`src/rtl/mem_port2_arbiter_if.sv`:
```
// rtl/mem_port2_arbiter_if.sv - port-2 requester, port-1 snoop and memory-side signals
interface mem_port2_arbiter_if #(
  parameter int ADDR_W = 16,
  parameter int DATA_W = 16
);
  logic [2:0]          req;
  logic [2:0]          we;
  logic [2:0]          lock;
  logic [3*ADDR_W-1:0] addr;
  logic [3*DATA_W-1:0] wdata;
  logic [2:0]          gnt;
  logic [2:0]          rvalid;
  logic [DATA_W-1:0]   rdata;
  logic [ADDR_W-1:0]   p1_addr;
  logic                p1_write;
  logic [ADDR_W-1:0]   mem_a2;
  logic [DATA_W-1:0]   mem_w2;
  logic                mem_write2;
  logic                mem_read2;
  logic [DATA_W-1:0]   mem_r2;

  modport master (
    output req, we, lock, addr, wdata, p1_addr, p1_write, mem_r2,
    input  gnt, rvalid, rdata, mem_a2, mem_w2, mem_write2, mem_read2
  );

  modport slave (
    input  req, we, lock, addr, wdata, p1_addr, p1_write, mem_r2,
    output gnt, rvalid, rdata, mem_a2, mem_w2, mem_write2, mem_read2
  );
endinterface

```
`src/rtl/mem_port2_arbiter.sv`:
```
// rtl/mem_port2_arbiter.sv - round-robin arbiter with bounded lock for memory port 2
module mem_port2_arbiter #(
  parameter int ADDR_W   = 16,
  parameter int DATA_W   = 16,
  parameter int LOCK_MAX = 4
) (
  input logic                clk,
  input logic                reset_n,
  mem_port2_arbiter_if.slave bus
);
  typedef logic [1:0] idx_t;

  function automatic idx_t inc3(input idx_t a, input idx_t b);
    logic [2:0] s;
    s = {1'b0, a} + {1'b0, b};
    if (s >= 3'd3) s = s - 3'd3;
    return s[1:0];
  endfunction

  idx_t        ptr;
  idx_t        owner;
  logic        own_v;
  logic [3:0]  lock_cnt;
  logic [2:0]  rvalid_q;

  logic [ADDR_W-1:0] addr_a  [3];
  logic [DATA_W-1:0] wdata_a [3];

  for (genvar g = 0; g < 3; g++) begin : g_unpack
    assign addr_a[g]  = bus.addr[g*ADDR_W +: ADDR_W];
    assign wdata_a[g] = bus.wdata[g*DATA_W +: DATA_W];
  end

  idx_t       win;
  logic       any_req;
  logic       owner_hit;
  logic       stall;
  logic       grant;
  logic [2:0] win_oh;
  logic [3:0] base_cnt;
  logic [4:0] cnt_next;
  logic       keep_lock;

  // A live lock owner bypasses the scan; lowest offset from ptr wins otherwise.
  always_comb begin
    win       = ptr;
    any_req   = 1'b0;
    owner_hit = own_v && bus.req[owner];
    if (owner_hit) begin
      win     = owner;
      any_req = 1'b1;
    end else begin
      for (int k = 2; k >= 0; k--) begin
        if (bus.req[inc3(ptr, 2'(k))]) begin
          win     = inc3(ptr, 2'(k));
          any_req = 1'b1;
        end
      end
    end
  end

  assign stall     = bus.we[win] && bus.p1_write && (addr_a[win] == bus.p1_addr);
  assign grant     = any_req && !stall;
  assign win_oh    = 3'b001 << win;
  // A fresh locker starts counting from zero even if a stale owner count remains.
  assign base_cnt  = owner_hit ? lock_cnt : 4'd0;
  assign cnt_next  = {1'b0, base_cnt} + 5'd1;
  assign keep_lock = bus.lock[win] && (32'(cnt_next) < LOCK_MAX);

  assign bus.gnt        = grant ? win_oh : 3'b000;
  assign bus.mem_a2     = grant ? addr_a[win] : '0;
  assign bus.mem_w2     = grant ? wdata_a[win] : '0;
  assign bus.mem_write2 = grant && bus.we[win];
  assign bus.mem_read2  = grant && !bus.we[win];
  assign bus.rvalid     = rvalid_q;
  assign bus.rdata      = bus.mem_r2;

  always_ff @(posedge clk or negedge reset_n) begin
    if (!reset_n) begin
      ptr      <= 2'd0;
      owner    <= 2'd0;
      own_v    <= 1'b0;
      lock_cnt <= 4'd0;
      rvalid_q <= 3'b000;
    end else begin
      rvalid_q <= (grant && !bus.we[win]) ? win_oh : 3'b000;
      if (grant) begin
        if (keep_lock) begin
          own_v    <= 1'b1;
          owner    <= win;
          lock_cnt <= cnt_next[3:0];
        end else begin
          own_v    <= 1'b0;
          lock_cnt <= 4'd0;
          ptr      <= inc3(win, 2'd1);
        end
      end else if (own_v && !bus.req[owner]) begin
        own_v    <= 1'b0;
        lock_cnt <= 4'd0;
      end
    end
  end
endmodule

```
`src/flat_wrapper.sv`:
```
// flat-port wrapper written by rule: the top's interface ports become plain ports
module mem_port2_arbiter_flat 
#(
  parameter int ADDR_W   = 16,
  parameter int DATA_W   = 16,
  parameter int LOCK_MAX = 4
)
  (clk, reset_n, bus_req, bus_we, bus_lock, bus_addr, bus_wdata, bus_p1_addr, bus_p1_write, bus_mem_r2, bus_gnt, bus_rvalid, bus_rdata, bus_mem_a2, bus_mem_w2, bus_mem_write2, bus_mem_read2);
  mem_port2_arbiter_if #(.ADDR_W(ADDR_W), .DATA_W(DATA_W)) bus_i ();
  input logic clk;
  input logic reset_n;
  input wire logic [$bits(bus_i.req)-1:0] bus_req;
  input wire logic [$bits(bus_i.we)-1:0] bus_we;
  input wire logic [$bits(bus_i.lock)-1:0] bus_lock;
  input wire logic [$bits(bus_i.addr)-1:0] bus_addr;
  input wire logic [$bits(bus_i.wdata)-1:0] bus_wdata;
  input wire logic [$bits(bus_i.p1_addr)-1:0] bus_p1_addr;
  input wire logic [$bits(bus_i.p1_write)-1:0] bus_p1_write;
  input wire logic [$bits(bus_i.mem_r2)-1:0] bus_mem_r2;
  output wire logic [$bits(bus_i.gnt)-1:0] bus_gnt;
  output wire logic [$bits(bus_i.rvalid)-1:0] bus_rvalid;
  output wire logic [$bits(bus_i.rdata)-1:0] bus_rdata;
  output wire logic [$bits(bus_i.mem_a2)-1:0] bus_mem_a2;
  output wire logic [$bits(bus_i.mem_w2)-1:0] bus_mem_w2;
  output wire logic [$bits(bus_i.mem_write2)-1:0] bus_mem_write2;
  output wire logic [$bits(bus_i.mem_read2)-1:0] bus_mem_read2;
  assign bus_i.req = bus_req;
  assign bus_i.we = bus_we;
  assign bus_i.lock = bus_lock;
  assign bus_i.addr = bus_addr;
  assign bus_i.wdata = bus_wdata;
  assign bus_i.p1_addr = bus_p1_addr;
  assign bus_i.p1_write = bus_p1_write;
  assign bus_i.mem_r2 = bus_mem_r2;
  assign bus_gnt = bus_i.gnt;
  assign bus_rvalid = bus_i.rvalid;
  assign bus_rdata = bus_i.rdata;
  assign bus_mem_a2 = bus_i.mem_a2;
  assign bus_mem_w2 = bus_i.mem_w2;
  assign bus_mem_write2 = bus_i.mem_write2;
  assign bus_mem_read2 = bus_i.mem_read2;
  mem_port2_arbiter #(.ADDR_W(ADDR_W), .DATA_W(DATA_W), .LOCK_MAX(LOCK_MAX)) u_core (.clk(clk), .reset_n(reset_n), .bus(bus_i));
endmodule
```
`config.mk`:
```
export PLATFORM = asap7
export DESIGN_NAME = mem_port2_arbiter_flat
export DESIGN_NICKNAME = d
export VERILOG_FILES = /design/src/rtl/mem_port2_arbiter_if.sv /design/src/rtl/mem_port2_arbiter.sv /design/src/flat_wrapper.sv
export SDC_FILE = /design/constraint.sdc
export NUM_CORES = 1
export LEC_CHECK = 0
export ABC_AREA = 1
export BUFFER_PORTS_ARGS = -buffer_cell BUFx4_ASAP7_75t_R
export CORE_MARGIN = 2.5
export CORE_UTILIZATION = 50
export CORNER = TC
export CTS_BUF_LIST = BUFx8_ASAP7_75t_R
export CTS_CLUSTER_DIAMETER = 50
export CTS_CLUSTER_SIZE = 16
export DETAILED_ROUTE_END_ITERATION = 6
export PLACE_DENSITY = 0.9
export SLEW_MARGIN = 15
export SYNTH_ARGS = -nofsm -noshare
export SYNTH_HDL_FRONTEND = slang
export SYNTH_SLANG_ARGS = --single-unit
export TNS_END_PERCENT = 10
```
`constraint.sdc`:
```
# times in ps, capacitances in fF
create_clock -name clk -period 609 [get_ports clk]
set_input_delay 30.45 -clock clk [delete_from_list [all_inputs] [get_ports clk]]
set_output_delay 30.45 -clock clk [all_outputs]
set_load 5 [all_outputs]
```
==> impl_results.md, run 1 <==
- Sequential-to-total area share from yosys stat: about 7.4%
- Clk sinks: 10
- Most common library cells after synthesis: 76 x INVx1, 64 x NAND2x1, 61 x NOR2x1, 52 x NAND3x1, 41 x OAI21x1
- Hold WC Path Type: in2async
- Post-synthesis adder-cell area fraction: 0%
- Highest Signal Layer: M6
- DPL Wire Length: approximately 1400 um
- Clock Latency Late Sink: 42 ps
- NumNets Final: 835
- Count leader, synth: INVx1
- DR pass1 iterations: 4
- Pin slew with the least headroom to its limit: between 100 and 150 ps
- N_diodes: 0
- CP max stage delay: 75 ps
- Grt ovf: 0
- Chip height: 15.1 um
- M4 wire len: 293 um
- Final design utilization: 76.0%
- Worst Setup Path Type: reg2out
- Status: complete, no violations
- Worst-path cell chain: INVx1 -> OAI21x1 -> OAI21x1 -> AND2x2 -> NAND2x2 -> BUFx3 -> NAND3x1 -> AOI21x1 -> NOR2x1 -> NAND2x1 -> OAI21x1 -> NOR2x1 -> NAND2x1 -> NOR2x1 -> AOI21x1 -> BUFx3 -> OA21x2 -> BUFx4
- Fraction of layout cells with a size suffix above 1: 41.7%
- Synthesis-to-finish area growth: 45.4%
- Post-synthesis xor/xnor area fraction: 2.54%
- CP Launch Type: register
- Overall Global Routing Usage: 8.21%
- Max cap viols: 0
- Async set-or-reset flop fraction in the synthesized netlist: 100%
- Setup violators final: 0
- Commonest register cell after synthesis: DFFASRHQNx1
- Flops & latches, synth: 10
- Placer's final routability congestion estimate: 0.561
- Largest area contributor in the netlist: NAND3x1
- Max Slew Vio Count: 0
- Worst Path Required: between 500 and 600 ps
- Cell types occupying the most area after synthesis: NAND3x1 16%, NAND2x1 11%, NOR2x1 10%, OAI21x1 9.4%, AOI21x1 8.9%
- Top-area cell type share of the netlist area: 16.3%
- CTS tree: built
- Initial Util: 52.3%
- Wire per inst: 2.42 um
- DRC viols: 0
- Clk pin slew, worst setup/hold paths: 11 ps
- Post-synthesis simple-gate area fraction: 47.3%
- Compound-Gate Fraction of Synth Area: 27.8%
- Core Area: 97.6 um^2
- Die Area: 228 um^2
- Vias in the first global route: a little under 5000
- Largest fanout on the critical path: 23
- CP endpoint kind: output port
- Routed M2 length: between 500 and 600 um
- Syn avg cell area: between 0.1 and 0.15 um^2
- Synth warn: 1
- Largest net degree at the start of global routing: 35
- Initial DRC Count: 92
- CTS H-tree lvls: 1
- FP Rows: 36
- Largest family of logic cells by synthesized area: simple AND/OR/NAND/NOR gates
- Count of buffers from port buffering: around 160
- Via/cell ratio: 6.81
- Drt total wl: 1850 um
- Root Driver: BUFx8
- Longest Clk Path Bufs: 2
- First-pass GRT wire length: 2440 um
- Synthesized area: 51.0 um^2
- Worst Skew: 1.17 ps
- WP data arrival: about 580 ps
- Synth Instances: 493
- Final hold violations: 0
- Worst path slowest cell: DFFASRHQNx1
- Fmax: 1640 MHz
- Cell variety after synth: 27
- Period utilisation layout: between 90% and 100%
- Antenna Nets Post-Route: 0
- WL M3: approximately 840 um
- Total CTS buffers: 3
- Num ports: 196
- Final worst path period need: 608 ps
- Relative slew slack: 66.6%
- DIE WIDTH: 15.1 um
- Via count: 5213
## flip-flops by register name, indices dropped and copies added (netlist names)
signal	flops
u_core.bus.rvalid	3
u_core.owner	2
u_core.lock_cnt	2
u_core.own_v	1
u_core.ptr	2
## cell type report
type                            count  area (um^2)
Clock buffer                        3        0.525
Fill cell                         437         23.4
Inverter                           78         3.51
Multi-Input combinational cell    359         39.7
Sequential cell                    10         3.79
Tap cell                           72         2.10
Tie cell                           10        0.437
Timing Repair Buffer              233         24.1
## per-layer routing
| layer | up-vias | GRT usage (%) |
|---|---|---|
| M5 | 4 | 5.46 |
| M4 | 151 | 4.85 |
| M1 | 1964 | - |
| M6 | 0 | 0.0798 |
| M7 | - | 0 |
| M2 | 2622 | 14.2 |
| M3 | 472 | 15.9 |
## path summary, 6_finish.rpt
path                            slack (ps)                   end  cells past startpoint               start
worst max-delay path                   0.7        bus_mem_a2[11]                     18     u_core.owner[0]
worst min-delay path                     4  u_core.bus.rvalid[0]                      2             reset_n
worst max register to register          75  u_core.bus.rvalid[1]                     17     u_core.owner[0]
worst min register to register          80    u_core.lock_cnt[0]                      3  u_core.lock_cnt[0]
max in group asynchronous              592         u_core.ptr[1]                      2             reset_n
min in group clk                        58  u_core.bus.rvalid[0]                      4           bus_we[2]
## repair_timing
item                                    in CTS  in global routing
pin swaps                                    0                 11
endpoints found under the hold margin       10                  0
endpoints found under the setup margin      37                 37
cloned                                       0                  7
resized for setup                            4                 28
hold buffers                                 1                  0
setup buffers                                4                 44
## worst max-delay path: cells and delay by family (launching register included)
kind	cells	cell delay (ps)
AND/OR/NAND/NOR	8	174
buffers and inverters	4	143
AO/OA/AOI/OAI	6	134
flip-flops	1	75
## kinds of logic after synthesis
logic type	Yosys count
buffers and inverters	123
other	1
AOI/OAI and AO/OA	124
xor gates and xnor gates	8
DFF	10
and+or+nand+nor	227
## metrics by stage
stage	setup TNS, ps	hold slack [ps]	setup slack, ps	area (um^2)	std cells
detailed placement	0	33.6	20.0	67.5	706
global route	-289	4.58	-13.1	74.2	765
floorplan	0	9.29	75.1	51.4	502
CTS	0	4.37	0.00711	68.5	714
global placement	0	33.8	26.7	67.5	706
finish	0	4.14	0.686	74.2	765
## cells in the final DEF (no fill, tap or decap), types with 6 or more instances in the layout
master,instances
AND2x2,24
NAND3x1,52
BUFx3,46
NOR3x1,6
NOR2x1,60
XOR2x2,6
AO21x1,13
INVx1,74
AOI21x1,39
NAND2x1,63
AO22x1,15
OAI21x1,41
AND3x1,17
OA21x2,14
TIEHIx1,10
BUFx4,166
DFFASRHQNx1,10
BUFx6f,16
Power of run 1 is not shown: default switching activity piles up to over one toggle a cycle in this logic, so the estimate is an artifact.
==> inputs of run 2 (changes only) <==
CORE_UTILIZATION = 45   (was 50)
PLACE_DENSITY = 0.86   (was 0.9)
clock period = 540 ps   (was 609 ps; I/O delays follow)
==> run 2 against run 1 <==
Effect of this change:
- the flow now finishes with violations (setup timing)
- largest cell class unchanged
- final cell count is 0.39% higher
- clock-buffer cell count is the same
- setup slack worse by 38 ps
- global-route usage is 0.31 points lower
- register-to-register slack got worse by 80 ps
- design area rose by 3.9%
- critical path depth up 3
==> impl_results.md, run 2 (same netlist as run 1, synthesis figures left out) <==
- TNS Setup: -1158 ps (was 0 ps)
- CTS tree: built (unchanged)
- Worst Setup Path Type: reg2out (unchanged)
- Die Area: 245 um^2 (was 228 um^2)
- CP endpoint kind: output port (unchanged)
- Placed cell area: 68.6 um^2 (was 67.5 um^2)
- Fmax: 1730 MHz
- Chip height: 15.6 um (was 15.1 um)
- Max reg flops: 3 (unchanged)
- Relative slew slack: 75.5% (was 66.6%)
- Post-route cell area: 77.1 um^2 (was 74.2 um^2)
- DIE WIDTH: 15.6 um (was 15.1 um)
- Worst Path Required: 513 ps (was 579 ps)
- Final hold violations: 0 (unchanged)
- Num ports: 196 (unchanged)
- Total CTS buffers: 3 (unchanged)
- WL M3: 829 um (was 844 um)
- Max Slew Vio Count: 0 (unchanged)
- Setup violators final: 46 (was 0)
- N_diodes: 0 (unchanged)
- Fraction of layout cells with a size suffix above 1: 43.1% (was 41.7%)
- Worst-path cell chain: BUFx3 -> NOR2x1 -> NAND2x1 -> BUFx3 -> NAND3x1 -> OAI21x1 -> OAI21x1 -> BUFx6f -> BUFx10 -> NAND2x1 -> AOI21x1 -> NOR2x1 -> NAND2x1 -> OAI21x1 -> NOR2x1 -> NAND2x1 -> NOR2x1 -> AOI21x1 -> BUFx3 -> AND2x2 -> BUFx4f (was INVx1 -> OAI21x1 -> OAI21x1 -> AND2x2 -> NAND2x2 -> BUFx3 -> NAND3x1 -> AOI21x1 -> NOR2x1 -> NAND2x1 -> OAI21x1 -> NOR2x1 -> NAND2x1 -> NOR2x1 -> AOI21x1 -> BUFx3 -> OA21x2 -> BUFx4)
- Clock Latency Late Sink: 42 ps (about the same)
- Root Driver: BUFx8 (unchanged)
- FF-to-FF path depth: 21 (was 17)
- Largest net degree at the start of global routing: 35 (unchanged)
- Hold WC Path Type: in2async (unchanged)
- CTS H-tree lvls: 1 (unchanged)
- Clk pin slew, worst setup/hold paths: 10 ps (was 11 ps)
- DRC viols: 0 (unchanged)
- DPL Wire Length: 1410 um (was 1400 um)
- Grt ovf: 0 (unchanged)
- Most common cell after layout, fill and taps aside: BUFx4 (unchanged)
- Vias in the first global route: 4717 (was 4817)
- Initial Util: 47.0% (was 52.3%)
- Period utilisation layout: 107%
- Routed M2 length: 514 um (was 524 um)
- WP data arrival: 551 ps (was 578 ps)
- Pin slew with the least headroom to its limit: 78.4 ps (was 107 ps)
- RSZ-0062 raised after global routing: yes
- Worst Skew: 0.839 ps (was 1.17 ps)
- CP Launch Type: register (unchanged)
- First-pass GRT wire length: 2490 um (was 2440 um)
- Fin worst setup slack: -37.7 ps (was 0.686 ps)
- Core Area: 109 um^2 (was 97.6 um^2)
- Via/cell ratio: 6.67 (was 6.81)
- Max cap viols: 0 (unchanged)
- Largest fanout on the critical path: 9 (was 23)
- Longest Clk Path Bufs: 2 (unchanged)
- Overall Global Routing Usage: 7.90% (was 8.21%)
- CP max stage delay: 78 ps (was 75 ps)
- Status: finished, violations left (was complete, no violations)
- Placer's final routability congestion estimate: 0.651 (was 0.561)
- Clk sinks: 10 (unchanged)
- Final worst path period need: approximately 580 ps
- Drt total wl: 1850 um (about the same)
- Failing checks: setup timing
- Count of buffers from port buffering: 163 (unchanged)
- DR pass1 iterations: 6 (was 4)
- Via count: 5122 (was 5213)
- Synthesis-to-finish area growth: 51.0% (was 45.4%)
- Worst path slowest cell: DFFASRHQNx1 (unchanged)
- Antenna Nets Post-Route: 0 (unchanged)
- M4 wire len: 346 um (was 293 um)
- Most frequent cells in the layout: 126 x BUFx4, 73 x INVx1, 61 x NAND2x1, 59 x NOR2x1, 47 x NAND3x1 (was 166 x BUFx4, 74 x INVx1, 63 x NAND2x1, 60 x NOR2x1, 52 x NAND3x1)
- FP Rows: 38 (was 36)
- NumNets Final: 834 (was 835)
- Wire per inst: 2.40 um (was 2.42 um)
- Initial DRC Count: 100 (was 92)
==> run 2: per-layer routing <==
layer / part of all wire (%) / vias to the layer above / track usage [%]
M4: 19 / 131 / 6.81
M6: 0 / 0 / 0.0492
M1: - / 1957 / -
M7: 0 / - / 0
M3: 45 / 417 / 14.6
M5: 8.3 / 4 / 4.36
M2: 28 / 2613 / 13.4
==> run 2: worst max-delay path, delay by kind of cell, from the launching register on <==
family / cells / cell delay [ps]
compound gates: 5 / 99
simple gates: 10 / 164
flops: 1 / 78
buf+inv: 6 / 160
==> run 2: final cells by class <==
class | count | area [um^2]
Clock buffer | 3 | 0.525
Fill cell | 487 | 31.5
Inverter | 78 | 3.56
Multi-Input combinational cell | 359 | 40.6
Sequential cell | 10 | 3.79
Tap cell | 76 | 2.22
Tie cell | 10 | 0.437
Timing Repair Buffer | 232 | 26.0
==> run 2: worst paths after layout <==
kind,endpoint,start,slack (ps)
worst max register to register,u_core.owner[1],u_core.ptr[1],-5
min in group clk,u_core.bus.rvalid[1],bus_we[2],52
worst min-delay path,u_core.lock_cnt[0],reset_n,0.9
max in group asynchronous,u_core.ptr[1],reset_n,526
worst min register to register,u_core.lock_cnt[0],u_core.lock_cnt[0],85
worst max-delay path,bus_mem_w2[4],u_core.ptr[1],-38
==> run 2: per-stage QoR <==
stage               setup WS (ps)  std cells  utilization [%]  hold WS [ps]
floorplan                    9.55        502                -          5.84
global placement             10.7        717             63.2          30.3
detailed placement          -1.98        717             63.2          30.1
CTS                         -37.4        734             65.7          1.19
global route                -55.3        768             71.0          1.63
finish                      -37.7        768             71.0         0.865
==> run 2: repair_timing <==
| item | in CTS | in global routing |
|---|---|---|
| hold endpoints to repair | 10 | 0 |
| setup buffers | 11 | 29 |
| endpoints found under the setup margin | 38 | 46 |
| gates resized for setup | 42 | 68 |
| pin swaps | 2 | 28 |
| gates cloned | 2 | 6 |
| hold buffers | 1 | 0 |
Power of run 2 is left out for the same reason.
==> inputs of run 3 (changes only) <==
RECOVER_POWER = 100   (was unset)
==> run 3 against run 2 <==
Effect of this change:
- the flow still finishes with violations (setup timing)
- non-clock buffer count stayed put
- design area hardly changed
- final cell count stayed put
- critical endpoint unchanged
==> impl_results.md, run 3 (same netlist as run 1, synthesis figures left out) <==
- Initial DRC Count: 100 (unchanged)
- Drt total wl: 1850 um (unchanged)
- CP Launch Type: register (unchanged)
- CP bufs+invs: 6 (unchanged)
- Setup violators final: 46 (unchanged)
- NumNets Final: 834 (unchanged)
- Status: finished, violations left (unchanged)
- Largest net degree at the start of global routing: 35 (unchanged)
- Longest Clk Path Bufs: 2 (unchanged)
- Worst-path cell chain: BUFx3 -> NOR2x1 -> NAND2x1 -> BUFx3 -> NAND3x1 -> OAI21x1 -> OAI21x1 -> BUFx6f -> BUFx10 -> NAND2x1 -> AOI21x1 -> NOR2x1 -> NAND2x1 -> OAI21x1 -> NOR2x1 -> NAND2x1 -> NOR2x1 -> AOI21x1 -> BUFx3 -> AND2x2 -> BUFx4f (unchanged)
- Clk pin slew, worst setup/hold paths: 10 ps (about the same)
- CTS H-tree lvls: 1 (unchanged)
- Post-route cell area: 77.0 um^2 (was 77.1 um^2)
- N_diodes: 0 (unchanged)
- Worst Setup Path Type: reg2out (unchanged)
- Die Area: 245 um^2 (unchanged)
- DPL Wire Length: 1410 um (unchanged)
- FP Rows: 38 (unchanged)
- Period utilisation layout: 107% (unchanged)
- WP data arrival: 551 ps (about the same)
- DIE WIDTH: 15.6 um (unchanged)
- First-pass GRT wire length: 2490 um (unchanged)
- Fmax: 1730 MHz (unchanged)
- Placer's final routability congestion estimate: 0.651 (unchanged)
- Final hold violations: 0 (unchanged)
- Total CTS buffers: 3 (unchanged)
- Multi-input gate area: 40.6 um^2 (unchanged)
- Count of buffers from port buffering: 163 (unchanged)
- CP max stage delay: 78 ps (about the same)
- Worst setup startpoint: u_core.ptr[1] (unchanged)
- Overall Global Routing Usage: 7.90% (unchanged)
- FF/Latch Area: 3.79 um^2 (unchanged)
- CTS tree: built (unchanged)
- Most common cell after layout, fill and taps aside: BUFx4 (unchanged)
- Relative slew slack: 75.5% (unchanged)
- Failing checks: setup timing (unchanged)
- Worst Path Required: 513 ps (about the same)
- Fraction of layout cells with a size suffix above 1: 43.1% (unchanged)
- Flop2flop setup slack: -5 ps (about the same)
- Root Driver: BUFx8 (unchanged)
- Worst Skew: 0.839 ps (unchanged)
- Synthesis-to-finish area growth: 51.0% (about the same)
- RSZ-0062 raised after global routing: yes (unchanged)
- Hold WC Path Type: in2async (unchanged)
- DR pass1 iterations: 6 (unchanged)
- RR Startpoint: u_core.ptr[1] (unchanged)
- Largest fanout on the critical path: 9 (unchanged)
- CP endpoint kind: output port (unchanged)
- Clock Latency Late Sink: 42 ps (about the same)
- Chip height: 15.6 um (unchanged)
- Final worst path period need: 578 ps (unchanged)
- CP endpoint: bus_mem_w2[4] (unchanged)
- Wire per inst: 2.40 um (unchanged)
- Num ports: 196 (unchanged)
- Antenna Nets Post-Route: 0 (unchanged)
- Via/cell ratio: 6.67 (unchanged)
- Worst path slowest cell: DFFASRHQNx1 (unchanged)
- Vias in the first global route: 4717 (unchanged)
- Crit path max-delay family: simple AND/OR/NAND/NOR gates (unchanged)
- Grt ovf: 0 (unchanged)
- Clk sinks: 10 (unchanged)
- Initial Util: 47.0% (unchanged)
- Worst reg2reg path endpoint: u_core.owner[1] (unchanged)
- Core Area: 109 um^2 (unchanged)
- Most frequent cells in the layout: 125 x BUFx4, 73 x INVx1, 61 x NAND2x1, 59 x NOR2x1, 47 x NAND3x1 (was 126 x BUFx4, 73 x INVx1, 61 x NAND2x1, 59 x NOR2x1, 47 x NAND3x1)
- Placed cell area: 68.6 um^2 (unchanged)
- Max reg flops: 3 (unchanged)
- Fin worst setup slack: -37.7 ps (unchanged)
- DRC viols: 0 (unchanged)
- FF-to-FF path depth: 21 (unchanged)
- Fillers: 487 (unchanged)
- Pin slew with the least headroom to its limit: 78.4 ps (unchanged)
- Max cap viols: 0 (unchanged)
- Max Slew Vio Count: 0 (unchanged)
- Via count: 5122 (unchanged)
- Cell depth of the worst setup path: 21 (unchanged)
[run 3: how the worst min path moves through the flow]
stage,to,cells past startpoint
2_1_floorplan,u_core.bus.rvalid[0],0
3_3_place_gp,u_core.own_v,1
3_5_place_dp,u_core.lock_cnt[0],1
4_1_cts,u_core.lock_cnt[0],2
5_1_grt,u_core.lock_cnt[1],2
6_report,u_core.lock_cnt[0],2
[run 3: timing repair]
item	4_1_cts	5_1_grt
endpoints found under the hold margin	10	0
endpoints found under the setup margin	38	46
resized for setup	42	68
setup buffers	11	29
gates cloned	2	6
hold buffers	1	0
pin swaps	2	28
[run 3: through the flow]
step                      worst slack (ps)  util [%]  setup TNS, ps  hold WS (ps)  cells
after global placement                10.7      63.2              0          30.3    717
after CTS                            -37.4      65.7          -1109          1.19    734
after global routing                 -55.3      70.9          -1978          2.78    768
final                                -37.7      70.9          -1158          1.62    768
after detailed placement             -1.98      63.2          -9.87          30.1    717
after floorplan                       9.55         -              0          5.84    502
[run 3: per-layer routing]
layer | GRT usage, % | vias to the layer above | wire, um
M3 | 14.6 | 417 | 829
M4 | 6.81 | 131 | 346
M7 | 0 | - | 0
M2 | 13.4 | 2613 | 514
M5 | 4.36 | 4 | 154
M1 | - | 1957 | -
M6 | 0.0492 | 0 | 0
[run 3: layout make-up]
cell class,count,area share [%]
well taps,76,2.88
repair buffers,232,33.7
flip-flops and latches,10,4.92
tie cells,10,0.568
multi-input cells,359,52.7
clock buffers,3,0.681
inverters,78,4.62
Power of run 3 is left out for the same reason.
